## config.mk

```make
export PLATFORM = asap7
export DESIGN_NAME = cla_4bit
export DESIGN_NICKNAME = d
export VERILOG_FILES = /design/src/rtl/cla_4bit.sv
export SDC_FILE = /design/constraint.sdc
export NUM_CORES = 1
export LEC_CHECK = 0
export BUFFER_PORTS_ARGS = -buffer_cell BUFx4_ASAP7_75t_R
export CAP_MARGIN = 20
export CELL_PAD_IN_SITES_DETAIL_PLACEMENT = 1
export CELL_PAD_IN_SITES_GLOBAL_PLACEMENT = 2
export CORE_UTILIZATION = 32
export CORNER = WC
export CTS_CLUSTER_SIZE = 20
export DETAILED_ROUTE_END_ITERATION = 16
export HOLD_SLACK_MARGIN = 15.0
export PLACE_DENSITY = 0.76
export SKIP_CTS_REPAIR_TIMING = 1
export SYNTH_ARGS = -nofsm -noshare
export SYNTH_HDL_FRONTEND = slang
export SYNTH_SLANG_ARGS = --single-unit
```

## constraint.sdc

```tcl
# times in ps, capacitances in fF
create_clock -name clk -period 525 [get_ports clk]
set_clock_uncertainty 15 [all_clocks]
set_input_delay 52.5 -clock clk [delete_from_list [all_inputs] [get_ports clk]]
set_output_delay 52.5 -clock clk [all_outputs]
set_load 1 [all_outputs]
```

## src/rtl/cla_4bit.sv

```systemverilog
// cla_4bit: registered 4-bit carry-lookahead adder.
//
// Captures a, b and cin on a rising clock edge whenever in_valid is high and
// presents the sum, carry-out, signed overflow and group propagate/generate
// one cycle later with out_valid high for that single cycle. When in_valid is
// low, out_valid drops and the result registers keep their previous values.
//
// Ports:
//   clk       in   1  clock, all state updates on the rising edge
//   rst       in   1  asynchronous active-high reset, clears every output
//   in_valid  in   1  qualifies a, b, cin for capture
//   a, b      in   4  addends (unsigned or two's complement)
//   cin       in   1  carry-in
//   out_valid out  1  high for one cycle per registered result
//   sum       out  4  (a+b+cin) mod 16
//   cout      out  1  bit 4 of a+b+cin
//   ovf       out  1  signed overflow (c4 ^ c3)
//   pg        out  1  group propagate
//   gg        out  1  group generate (independent of cin)
module cla_4bit (
  input  logic       clk,
  input  logic       rst,
  input  logic       in_valid,
  input  logic [3:0] a,
  input  logic [3:0] b,
  input  logic       cin,
  output logic       out_valid,
  output logic [3:0] sum,
  output logic       cout,
  output logic       ovf,
  output logic       pg,
  output logic       gg
);

  logic [3:0] w_p;
  logic [3:0] w_g;
  logic [4:0] w_c;
  logic [3:0] w_sum;
  logic       w_pg;
  logic       w_gg;
  logic       w_ovf;

  logic       r_outValid;
  logic [3:0] r_sum;
  logic       r_cout;
  logic       r_ovf;
  logic       r_pg;
  logic       r_gg;

  // Per-bit propagate and generate terms.
  assign w_p = a ^ b;
  assign w_g = a & b;

  // Every carry is a flat sum of products of the bit terms and cin, so no
  // carry depends on another carry and there is no ripple chain.
  always_comb begin
    w_c[0] = cin;
    w_c[1] = w_g[0]
           | (w_p[0] & cin);
    w_c[2] = w_g[1]
           | (w_p[1] & w_g[0])
           | (w_p[1] & w_p[0] & cin);
    w_c[3] = w_g[2]
           | (w_p[2] & w_g[1])
           | (w_p[2] & w_p[1] & w_g[0])
           | (w_p[2] & w_p[1] & w_p[0] & cin);
    w_c[4] = w_g[3]
           | (w_p[3] & w_g[2])
           | (w_p[3] & w_p[2] & w_g[1])
           | (w_p[3] & w_p[2] & w_p[1] & w_g[0])
           | (w_p[3] & w_p[2] & w_p[1] & w_p[0] & cin);
  end

  assign w_sum = w_p ^ w_c[3:0];
  assign w_pg  = &w_p;
  // Group generate is the carry-out with cin forced to zero.
  assign w_gg  = w_g[3]
               | (w_p[3] & w_g[2])
               | (w_p[3] & w_p[2] & w_g[1])
               | (w_p[3] & w_p[2] & w_p[1] & w_g[0]);
  // Carries into and out of the sign bit disagree exactly on signed overflow.
  assign w_ovf = w_c[4] ^ w_c[3];

  // Result registers load only on a valid capture; out_valid tracks in_valid
  // so it is a single-cycle strobe per result. Reset clears everything,
  // which also discards any capture that coincides with reset.
  always_ff @(posedge clk or posedge rst) begin
    if (rst) begin
      r_outValid <= 1'b0;
      r_sum      <= 4'd0;
      r_cout     <= 1'b0;
      r_ovf      <= 1'b0;
      r_pg       <= 1'b0;
      r_gg       <= 1'b0;
    end else begin
      r_outValid <= in_valid;
      if (in_valid) begin
        r_sum  <= w_sum;
        r_cout <= w_c[4];
        r_ovf  <= w_ovf;
        r_pg   <= w_pg;
        r_gg   <= w_gg;
      end
    end
  end

  assign out_valid = r_outValid;
  assign sum       = r_sum;
  assign cout      = r_cout;
  assign ovf       = r_ovf;
  assign pg        = r_pg;
  assign gg        = r_gg;

endmodule

```

==> parameters.txt, run 1 <==
Parameter                              Value

Status
  Result of the run    finished, final reports clean

Timing
  Final period demand of the worst path    between 300 and 400 ps
  Achievable Freq    between 2000 and 3000 MHz
  Final critical-path share of the clock period    0.742
  Setup TNS Final    0 ps
  Setup repair after global routing missed its margin    no
  Number of hold-slack violations in the final timing report    0
  # setup viols final    0
  Worst-margin pin slew    116 ps
  Max-slew headroom    0.637
  Worst Slack Setup Final    136 ps
  Max-slew violation count    0

Clock network
  Number of buffers inserted during clock tree synthesis    3
  Clk slew on worst S/H paths    around 26 ps
  TritonCTS clock tree    built
  Clock latency of the later-clocked register in the worst-skew pair    55 ps
  Number of sinks on the clock net    9
  Number of levels the H-tree was split into    1
  Clock Tree Root    BUFx2_ASAP7_75t_R
  Number of buffers between clock root and the deepest sink    2

Setup path
  Worst Path Buf+Inv    2
  Kind of end point of the critical path    flop
  Largest driver fanout on the critical path    4
  Worst endpoint required time    roughly 560 ps
  Cell with the largest stage delay on the worst path    OR4x1_ASAP7_75t_R
  Critical path's most frequent cell    MAJx2_ASAP7_75t_R
  Delay-heaviest family, CP    adder cells
  Critical path class    input pin to flop
  Delay contributed by the slowest stage of the critical path    67 ps
  Data arrival time of the critical path    roughly 420 ps
  Worst path cell trace    BUFx4, MAJx2, MAJx2, INVx2, FAx1, OR4x1, OA222x2, OA211x2
  Startpoint type of the worst setup path    input pin

Placement
  PortBufs    20
  Place WS    roughly 75 ps
  Total placed cells including tap cells    130
  Hpwl dp    approximately 140 um
  Weighted congestion reported at the end of routability-driven placement    roughly 0.48

Route
  Via count normalized by instance count    4.48
  Count of TritonRoute iterations in the first routing pass    2
  Via count of the routed design    around 610
  Number of nets still failing antenna checks after routing    0
  Routed WL    roughly 160 um
  DRC Markers    0
  Routed len/inst    between 1 and 1.5 um
  Starting DRT DRC Count    20

Yosys
  Netlist cell types    23
  Post-Synthesis Cells    66
  Post-synthesis sequential area ratio    0.378
  Adder-cell share of the synthesized area    0.0889
  Compound-Gate Fraction of Synth Area    0.129
  Netlist Area Pre-Place    between 9 and 10 um^2
  Synthesized area divided by synthesized cell count    ~0.14 um^2
  Dominant cells by area after synthesis    DFFASRHQNx1_ASAP7_75t_R (38%), INVx1_ASAP7_75t_R (7.3%), XNOR2x2_ASAP7_75t_R (5.3%)
  Number of flip-flops and latches in the synthesized netlist    9
  XOR/XNOR share of the synthesized area    0.107
  Library cell with the largest summed area after synthesis    DFFASRHQNx1_ASAP7_75t_R
  Share of the synthesized area in the top cell type    0.378
  Combinational family with the most area after synthesis    simple AND/OR/NAND/NOR gates
  Fraction of the mapped netlist area in simple logic gates    0.168
  Synthesis Warnings    1

Die
  Starting utilization of the core area    0.336
  Placeable core region    about 27 um^2
  Die outline width    between 7 and 8 um
  Die Y    7.31 um
  Area of the die    53.4 um^2
  I/O Pins    21
  Number of placement rows    19

GRT
  Wire length of the first global-routing pass    around 280 um
  Pin count of the biggest net entering global routing    11
  Total grt overflow    0
  Number of global-route vias before repair    roughly 670
  GRT Resource Usage Total    0.0434

Cells and area
  Diodes inserted    0
  Most common library cell in the layout ignoring fill and taps    BUFx4_ASAP7_75t_R
  Total number of nets in the final design    between 100 and 150
  Final Non-Filler Cells    between 100 and 150
  Core Util, Final    0.469
  Share of post-route cells with drive strength above 1    0.464
  Highest-count cells in the layout ignoring fill and taps    BUFx4_ASAP7_75t_R (20), INVx1_ASAP7_75t_R (15), DFFASRHQNx1_ASAP7_75t_R (9), TIEHIx1_ASAP7_75t_R (9)
  Synthesis-to-layout area growth    39.6%

Job
  Reported max-cap violation count    0

Pwr
  Total power density per cell area    between 3000 and 4000 nW/um^2
  Peak VDD IR    ~1500 uV
  Static leakage    0.113 uW

Worst hold path
  Class of the tightest hold or removal check    input pin to asynchronous set/reset pin
[layer usage]
metal  global-route usage  vias up  wire (um)
M3                 0.0863       27         73
M2                 0.0766      316         55
M4                 0.0187        8         17
M1                      -      254          -
M5                 0.0332        0         11
M6                      0        0          0
M7                      0        -          0
[synth_stat cells, drive strengths merged]
cell type / instances
XNOR2: 3
AND2: 3
NAND2: 5
OR3: 1
OR4: 1
DFFASRHQN: 9
OR5: 1
NOR2: 4
TIEHI: 1
FA: 2
OA21: 2
OA211: 2
BUF: 2
AO21: 3
MAJ: 3
INV: 17
XOR2: 3
AOI22: 2
AND4: 1
OA222: 1
[kinds of logic after synthesis]
family / Yosys count
XOR/XNOR: 6
other: 1
AND/OR/NAND/NOR: 16
adder cells (fa/ha/maj): 5
AO/OA/AOI/OAI: 10
flip-flops: 9
buffers and inverters: 19
[stage by stage]
step                total power, uW  cell area, um^2  hold slack, ps
finish                         47.3             12.6            16.1
global route                   49.6             12.6            19.4
CTS                            47.8             12.5            8.44
detailed placement             36.8             12.2            69.8
global placement               36.5             12.2            69.1
floorplan                      30.5             9.37            18.6
[worst paths after layout]
check	start	end	slack [ps]	cells past startpoint
max	b[0]	ovf	136	8
min	rst	ovf	16	2
max reg2reg	ovf	ovf	284	3
min reg2reg	cout	cout	68	1
max in group asynchronous	rst	cout	449	2
min in group clk	in_valid	out_valid	35	2
[power by group]
| group | leakage (uW) | internal (uW) | switching [uW] | total [uW] |
|---|---|---|---|---|
| Combinational | 0.0873 | 11.0 | 7.71 | 18.8 |
| Clock | 0.00377 | 5.98 | 5.11 | 11.1 |
| Sequential | 0.0222 | 16.1 | 1.35 | 17.5 |
[sequential cells by signal, summed over array words and instances, names as in the netlist]
register / cells
out_valid: 1
sum: 4
cout: 1
gg: 1
pg: 1
ovf: 1
[layout make-up]
cell class	instances	area, um^2
Tap cell	38	1.11
Fill cell	195	14.3
Multi-Input combinational cell	37	4.45
Inverter	17	0.831
Tie cell	9	0.394
Timing Repair Buffer	21	2.11
Sequential cell	9	3.41
Clock buffer	4	0.292
(Power assumes the default switching activity.)
==> run 2, diff against run 1 <==
- ABC_AREA: not set -> 1
- CORE_UTILIZATION: 32 -> 31
- PLACE_DENSITY: 0.76 -> 0.75
- clock period: 525 -> 399 ps (I/O delays scaled with it)
==> run 2 against run 1 <==
  * Wire length down 8.9%
  * Non-clock buffer count is 1 higher
  * Clock power rose by 32%
  * Combinational power is 25% higher
  * Synthesized cell count is 7.6% higher
  * Sequential cell count unchanged
  * Sequential power grew 27%
  * Critical endpoint unchanged
  * Utilization down 0.10 points
  * Global-route usage shrank 0.24 points
  * Synthesized area decreased by 1.3%
  * Final cell count grew 4.4%
==> parameters.txt, run 2 <==
Parameter                              Value

Pwr
  Share of total power in sequential cells    0.369
  Design internal power    around 41 uW
  Total power density per cell area    4760 nW/um^2
  Net Sw Frac    0.314
  Static leakage    around 0.11 uW
  Net switching component of the power    ~19 uW
  Clock Power Share    0.242
  Peak VDD IR    1930 uV
  Comb pwr share    0.389

Clock network
  Clock latency of the later-clocked register in the worst-skew pair    approximately 56 ps
  TritonCTS clock tree    built
  Number of sinks on the clock net    9
  Clock Tree Root    BUFx2_ASAP7_75t_R
  Number of buffers inserted during clock tree synthesis    3
  Number of buffers between clock root and the deepest sink    2
  Number of levels the H-tree was split into    1
  Clk slew on worst S/H paths    ~25 ps

Die
  Starting utilization of the core area    0.328
  Die outline width    7.36 um
  Die Y    about 7.4 um
  I/O Pins    21
  Placeable core region    27.1 um^2
  Number of placement rows    19
  Area of the die    54.2 um^2

Timing
  Number of hold-slack violations in the final timing report    0
  Max-slew headroom    0.645
  Worst-margin pin slew    roughly 110 ps
  # setup viols final    0
  Achievable Freq    roughly 3300 MHz
  Final critical-path share of the clock period    0.769
  Final period demand of the worst path    slightly above 300 ps
  Max-slew violation count    0
  Setup repair after global routing missed its margin    no
  Setup TNS Final    0 ps

Route
  Starting DRT DRC Count    6
  Count of TritonRoute iterations in the first routing pass    2
  Post-route M2 wirelength    51 um
  DRC Markers    0
  Via count normalized by instance count    between 4 and 5
  Routed wl M4    around 12 um
  Via count of the routed design    roughly 610
  Routed len/inst    just over 1 um
  M3 wirelength from detailed routing    69 um
  Routed WL    roughly 140 um
  Number of nets still failing antenna checks after routing    0

Yosys
  Library cell with the largest summed area after synthesis    DFFASRHQNx1_ASAP7_75t_R
  Top cells by count, synth    INVx1_ASAP7_75t_R (18), DFFASRHQNx1_ASAP7_75t_R (9), NOR2x1_ASAP7_75t_R (8), AO21x1_ASAP7_75t_R (6), NAND2x1_ASAP7_75t_R (6)
  Synthesized area divided by synthesized cell count    0.125 um^2
  Post-synthesis sequential area ratio    0.383
  Number of flip-flops and latches in the synthesized netlist    9
  Share of the synthesized area in the top cell type    0.383
  Proportion of register bits with asynchronous set or reset after synthesis    1.00
  Synthesis Warnings    1
  Post-Synthesis Cells    71
  Most common cell in the synthesized netlist    INVx1_ASAP7_75t_R
  Most used flip-flop cell after synthesis    DFFASRHQNx1_ASAP7_75t_R
  Dominant cells by area after synthesis    DFFASRHQNx1_ASAP7_75t_R (38%), INVx1_ASAP7_75t_R (8.8%), NOR2x1_ASAP7_75t_R (7.9%)
  Netlist cell types    19
  Netlist Area Pre-Place    8.91 um^2

GRT
  Total grt overflow    0
  GRT Resource Usage Total    0.0410
  Wire length of the first global-routing pass    around 270 um
  Pin count of the biggest net entering global routing    17
  Number of global-route vias before repair    between 600 and 700

Cells and area
  Highest-count cells in the layout ignoring fill and taps    BUFx4_ASAP7_75t_R (20), INVx1_ASAP7_75t_R (18), DFFASRHQNx1_ASAP7_75t_R (9), TIEHIx1_ASAP7_75t_R (9), NOR2x1_ASAP7_75t_R (8)
  Synthesis-to-layout area growth    42.6%
  Most common library cell in the layout ignoring fill and taps    BUFx4_ASAP7_75t_R
  Max reg flops    4
  Share of post-route cells with drive strength above 1    0.350
  Total number of nets in the final design    ~120
  Post-route cell area    roughly 13 um^2
  Core Util, Final    0.468
  Diodes inserted    0

Placement
  Post-detailed-placement cell area    12.3 um^2
  PortBufs    20
  Hpwl dp    between 100 and 150 um
  Weighted congestion reported at the end of routability-driven placement    roughly 0.46

Setup path
  Worst endpoint required time    409 ps
  Startpoint type of the worst setup path    input pin
  Kind of end point of the critical path    flop
  Largest driver fanout on the critical path    3
  Data arrival time of the critical path    between 300 and 400 ps
  Critical path class    input pin to flop

Worst hold path
  Class of the tightest hold or removal check    input pin to flop

Status
  Result of the run    finished, final reports clean

Job
  Reported max-cap violation count    0
[run 2: through the flow]
| stage | setup slack, ps | hold WS (ps) | total power [uW] | std cells |
|---|---|---|---|---|
| finish | 92.0 | 26.3 | 60.4 | 141 |
| global route | 80.2 | 24.2 | 63.6 | 141 |
| CTS | 90.6 | -0.921 | 61.1 | 139 |
| detailed placement | 25.7 | 64.4 | 46.4 | 135 |
| global placement | 31.6 | 64.2 | 46.0 | 135 |
| floorplan | 80.1 | 6.04 | 37.1 | 79 |
[run 2: cell type report]
cell class,instances,area (um^2)
clock buffer,4,0.292
sequential,9,3.41
tie,9,0.394
tap,38,1.11
inverter,21,1.01
timing repair buffer,22,2.19
multi-input combinational,38,4.30
fill,203,14.4
[run 2: final timing paths]
check | startpoint | to | slack [ps] | depth (start not counted)
worst max-delay path | a[1] | ovf | 92 | 9
worst min-delay path | in_valid | out_valid | 26 | 2
worst max register to register | ovf | ovf | 201 | 3
worst min register to register | gg | gg | 67 | 1
max in group asynchronous | rst | sum[0] | 309 | 3
min in group asynchronous | rst | ovf | 29 | 3
[run 2: logic make-up (layout without fill, tap and decap cells)]
group	Yosys count	count (layout)	synth area share
buf+inv	23	47	0.129
flops	9	9	0.383
xor+xnor	4	4	0.0720
fa+ha+maj	3	3	0.0606
compound gates	13	13	0.152
simple gates	18	18	0.198
other cells	1	9	0.00491
[run 2: worst max-delay path, cell delays in order]
cell and delay, ps:
BUFx4_ASAP7_75t_R 36, NAND2x1_ASAP7_75t_R 27, INVx1_ASAP7_75t_R 19, NOR2x1_ASAP7_75t_R 28
AOI21x1_ASAP7_75t_R 31, FAx1_ASAP7_75t_R 48, INVx1_ASAP7_75t_R 26, XOR2x2_ASAP7_75t_R 44
AOI21x1_ASAP7_75t_R 17
[run 2: power by group through the flow]
stage                     Clock [uW]  Sequential (uW)  Combinational, uW
final                           14.6             22.3               23.5
after global routing            16.0             22.5               25.0
after CTS                       15.1             22.3               23.7
after detailed placement           0             22.7               23.7
after global placement             0             22.6               23.4
after floorplan                    0             22.5               14.6
[run 2: layer usage]
| metal | share of wire | vias up | GRT usage |
|---|---|---|---|
| M1 | - | 256 | - |
| M3 | 0.48 | 25 | 0.0827 |
| M6 | 0 | 0 | 0 |
| M4 | 0.084 | 12 | 0.0185 |
| M7 | 0 | - | 0 |
| M2 | 0.36 | 312 | 0.0709 |
| M5 | 0.070 | 0 | 0.0305 |
==> run 3, diff against run 2 <==
- ABC_AREA: 1 -> 0
- CORE_UTILIZATION: 31 -> 32
- PLACE_DENSITY: 0.75 -> 0.76
- clock period: 399 -> 310 ps (I/O delays scaled with it)
==> run 3 against run 2 <==
  * Sequential cell count is the same
  * Critical path depth shrank 1
  * Hold slack lost 6.2 ps
  * Die area shrank 1.4%
  * Combinational power grew 46%
  * The flow now finishes with violations (setup timing)
  * Global-route usage grew 0.49 points
  * Via count grew 12%
  * Worst setup slack lost 120 ps
  * Clock-buffer cell count is the same
  * Register-to-register slack lost 130 ps
  * Largest power group unchanged
  * Clock power grew 32%
==> parameters.txt, run 3 (synthesized netlist as in run 1, its figures left out) <==
Parameter                              Value

Status
  Result of the run    complete, but fails checks
  Violated checks    setup timing

Pwr
  Share of total power in sequential cells    0.356
  Power consumption    ~83 uW
  Comb pwr share    0.412
  Total power density per cell area    roughly 6000 nW/um^2
  Static leakage    ~0.13 uW
  Design internal power    58.1 uW
  Net switching component of the power    25.1 uW
  Net Sw Frac    0.301
  Clock Power Share    0.232
  Peak VDD IR    between 2000 and 3000 uV

Timing
  Setup TNS Final    -30.0 ps
  # setup viols final    1
  Final critical-path share of the clock period    1.10
  Setup repair after global routing missed its margin    yes
  Final Hold Slack    roughly 20 ps
  Max-slew headroom    0.640
  Worst Slack Setup Final    -30.0 ps
  Achievable Freq    2940 MHz
  Number of hold-slack violations in the final timing report    0
  Final period demand of the worst path    around 340 ps
  Max-slew violation count    0
  Worst-margin pin slew    ~120 ps

Cells and area
  Most common library cell in the layout ignoring fill and taps    BUFx4_ASAP7_75t_R
  Area used by multi-input combinational logic    roughly 4.4 um^2
  Total number of nets in the final design    ~120
  Highest-count cells in the layout ignoring fill and taps    BUFx4_ASAP7_75t_R (17), INVx1_ASAP7_75t_R (15), BUFx2_ASAP7_75t_R (13)
  Synthesis-to-layout area growth    49.4%
  Share of post-route cells with drive strength above 1    0.509
  Max reg flops    4
  Diodes inserted    0
  Filler cells    roughly 200
  Sequential cell area    3.41 um^2

GRT
  Pin count of the biggest net entering global routing    10
  Total grt overflow    0
  Wire length of the first global-routing pass    approximately 300 um
  Number of global-route vias before repair    720
  GRT Resource Usage Total    0.0460

Route
  M3 wirelength from detailed routing    approximately 83 um
  Post-route M2 wirelength    between 60 and 70 um
  Count of TritonRoute iterations in the first routing pass    2
  Via count of the routed design    about 680
  Routed WL    roughly 170 um
  Routed wl M4    approximately 10 um
  Via count normalized by instance count    about 4.7
  DRC Markers    0
  Routed len/inst    1.16 um
  Number of nets still failing antenna checks after routing    0
  Starting DRT DRC Count    22

Placement
  Hpwl dp    about 150 um
  PortBufs    20
  Weighted congestion reported at the end of routability-driven placement    approximately 0.46

Setup path
  Startpoint type of the worst setup path    input pin
  Data arrival time of the critical path    between 300 and 400 ps
  Register-to-Register Setup Slack    67 ps
  Kind of end point of the critical path    flop
  Largest driver fanout on the critical path    4
  Critical path class    input pin to flop
  Worst endpoint required time    between 300 and 400 ps

Clock network
  TritonCTS clock tree    built
  Clock latency of the later-clocked register in the worst-skew pair    56 ps
  Number of sinks on the clock net    9
  Clock Tree Root    BUFx2_ASAP7_75t_R
  Clk slew on worst S/H paths    ~27 ps
  Number of buffers between clock root and the deepest sink    2
  Number of levels the H-tree was split into    1
  Number of buffers inserted during clock tree synthesis    3

Die
  Starting utilization of the core area    0.336
  Placeable core region    26.9 um^2
  Die outline width    ~7.3 um
  I/O Pins    21
  Number of placement rows    19
  Die Y    7.31 um
  Area of the die    53.4 um^2

Job
  Reported max-cap violation count    0

Worst hold path
  Class of the tightest hold or removal check    input pin to asynchronous set/reset pin
## run 3: path summary, 6_finish.rpt
path,start,end,cells past startpoint
min,rst,sum[2],3
max in group asynchronous,rst,pg,3
min reg2reg,cout,cout,1
max,a[0],ovf,8
max reg2reg,ovf,ovf,3
min in group clk,cin,sum[0],4
## run 3: stage by stage
step                       util  std cells  area, um^2  setup WS (ps)
after floorplan               -         74        9.37          -87.4
after global placement    0.477        138        12.8          -94.9
after detailed placement  0.477        138        12.8           -104
after CTS                 0.488        142        13.1          -41.3
after global routing      0.502        144        13.5          -33.7
final                     0.502        144        13.5          -30.0
## run 3: power groups by stage
stage                     clock network [uW]  registers [uW]  logic (uW)
final                                   19.3            29.7        34.4
after global routing                    21.1            29.9        36.4
after CTS                               19.6            29.7        33.7
after detailed placement                   0            30.2        33.7
after global placement                     0            30.1        33.4
after floorplan                            0            29.9        21.7
## run 3: layer usage
metal,GRT usage,up-vias,part of all wire
M2,0.0860,355,0.37
M3,0.0919,34,0.50
M5,0.0357,0,0.072
M4,0.0130,18,0.060
M7,0,-,0
M6,0,0,0
M1,-,272,-
## run 3: final cells by class
type,instances,area share
clock buffers,4,0.0216
repair buffers,30,0.223
inverters,17,0.0616
multi-input cells,37,0.330
tie cells,9,0.0292
well taps,38,0.0822
flip-flops and latches,9,0.253
## run 3: critical path, cell delays in order
cell and delay (ps):
BUFx12f_ASAP7_75t_R 20, MAJx2_ASAP7_75t_R 43, MAJx2_ASAP7_75t_R 46, INVx2_ASAP7_75t_R 17, FAx1_ASAP7_75t_R 45, OR4x1_ASAP7_75t_R 67, OA222x2_ASAP7_75t_R 49, OA211x2_ASAP7_75t_R 55
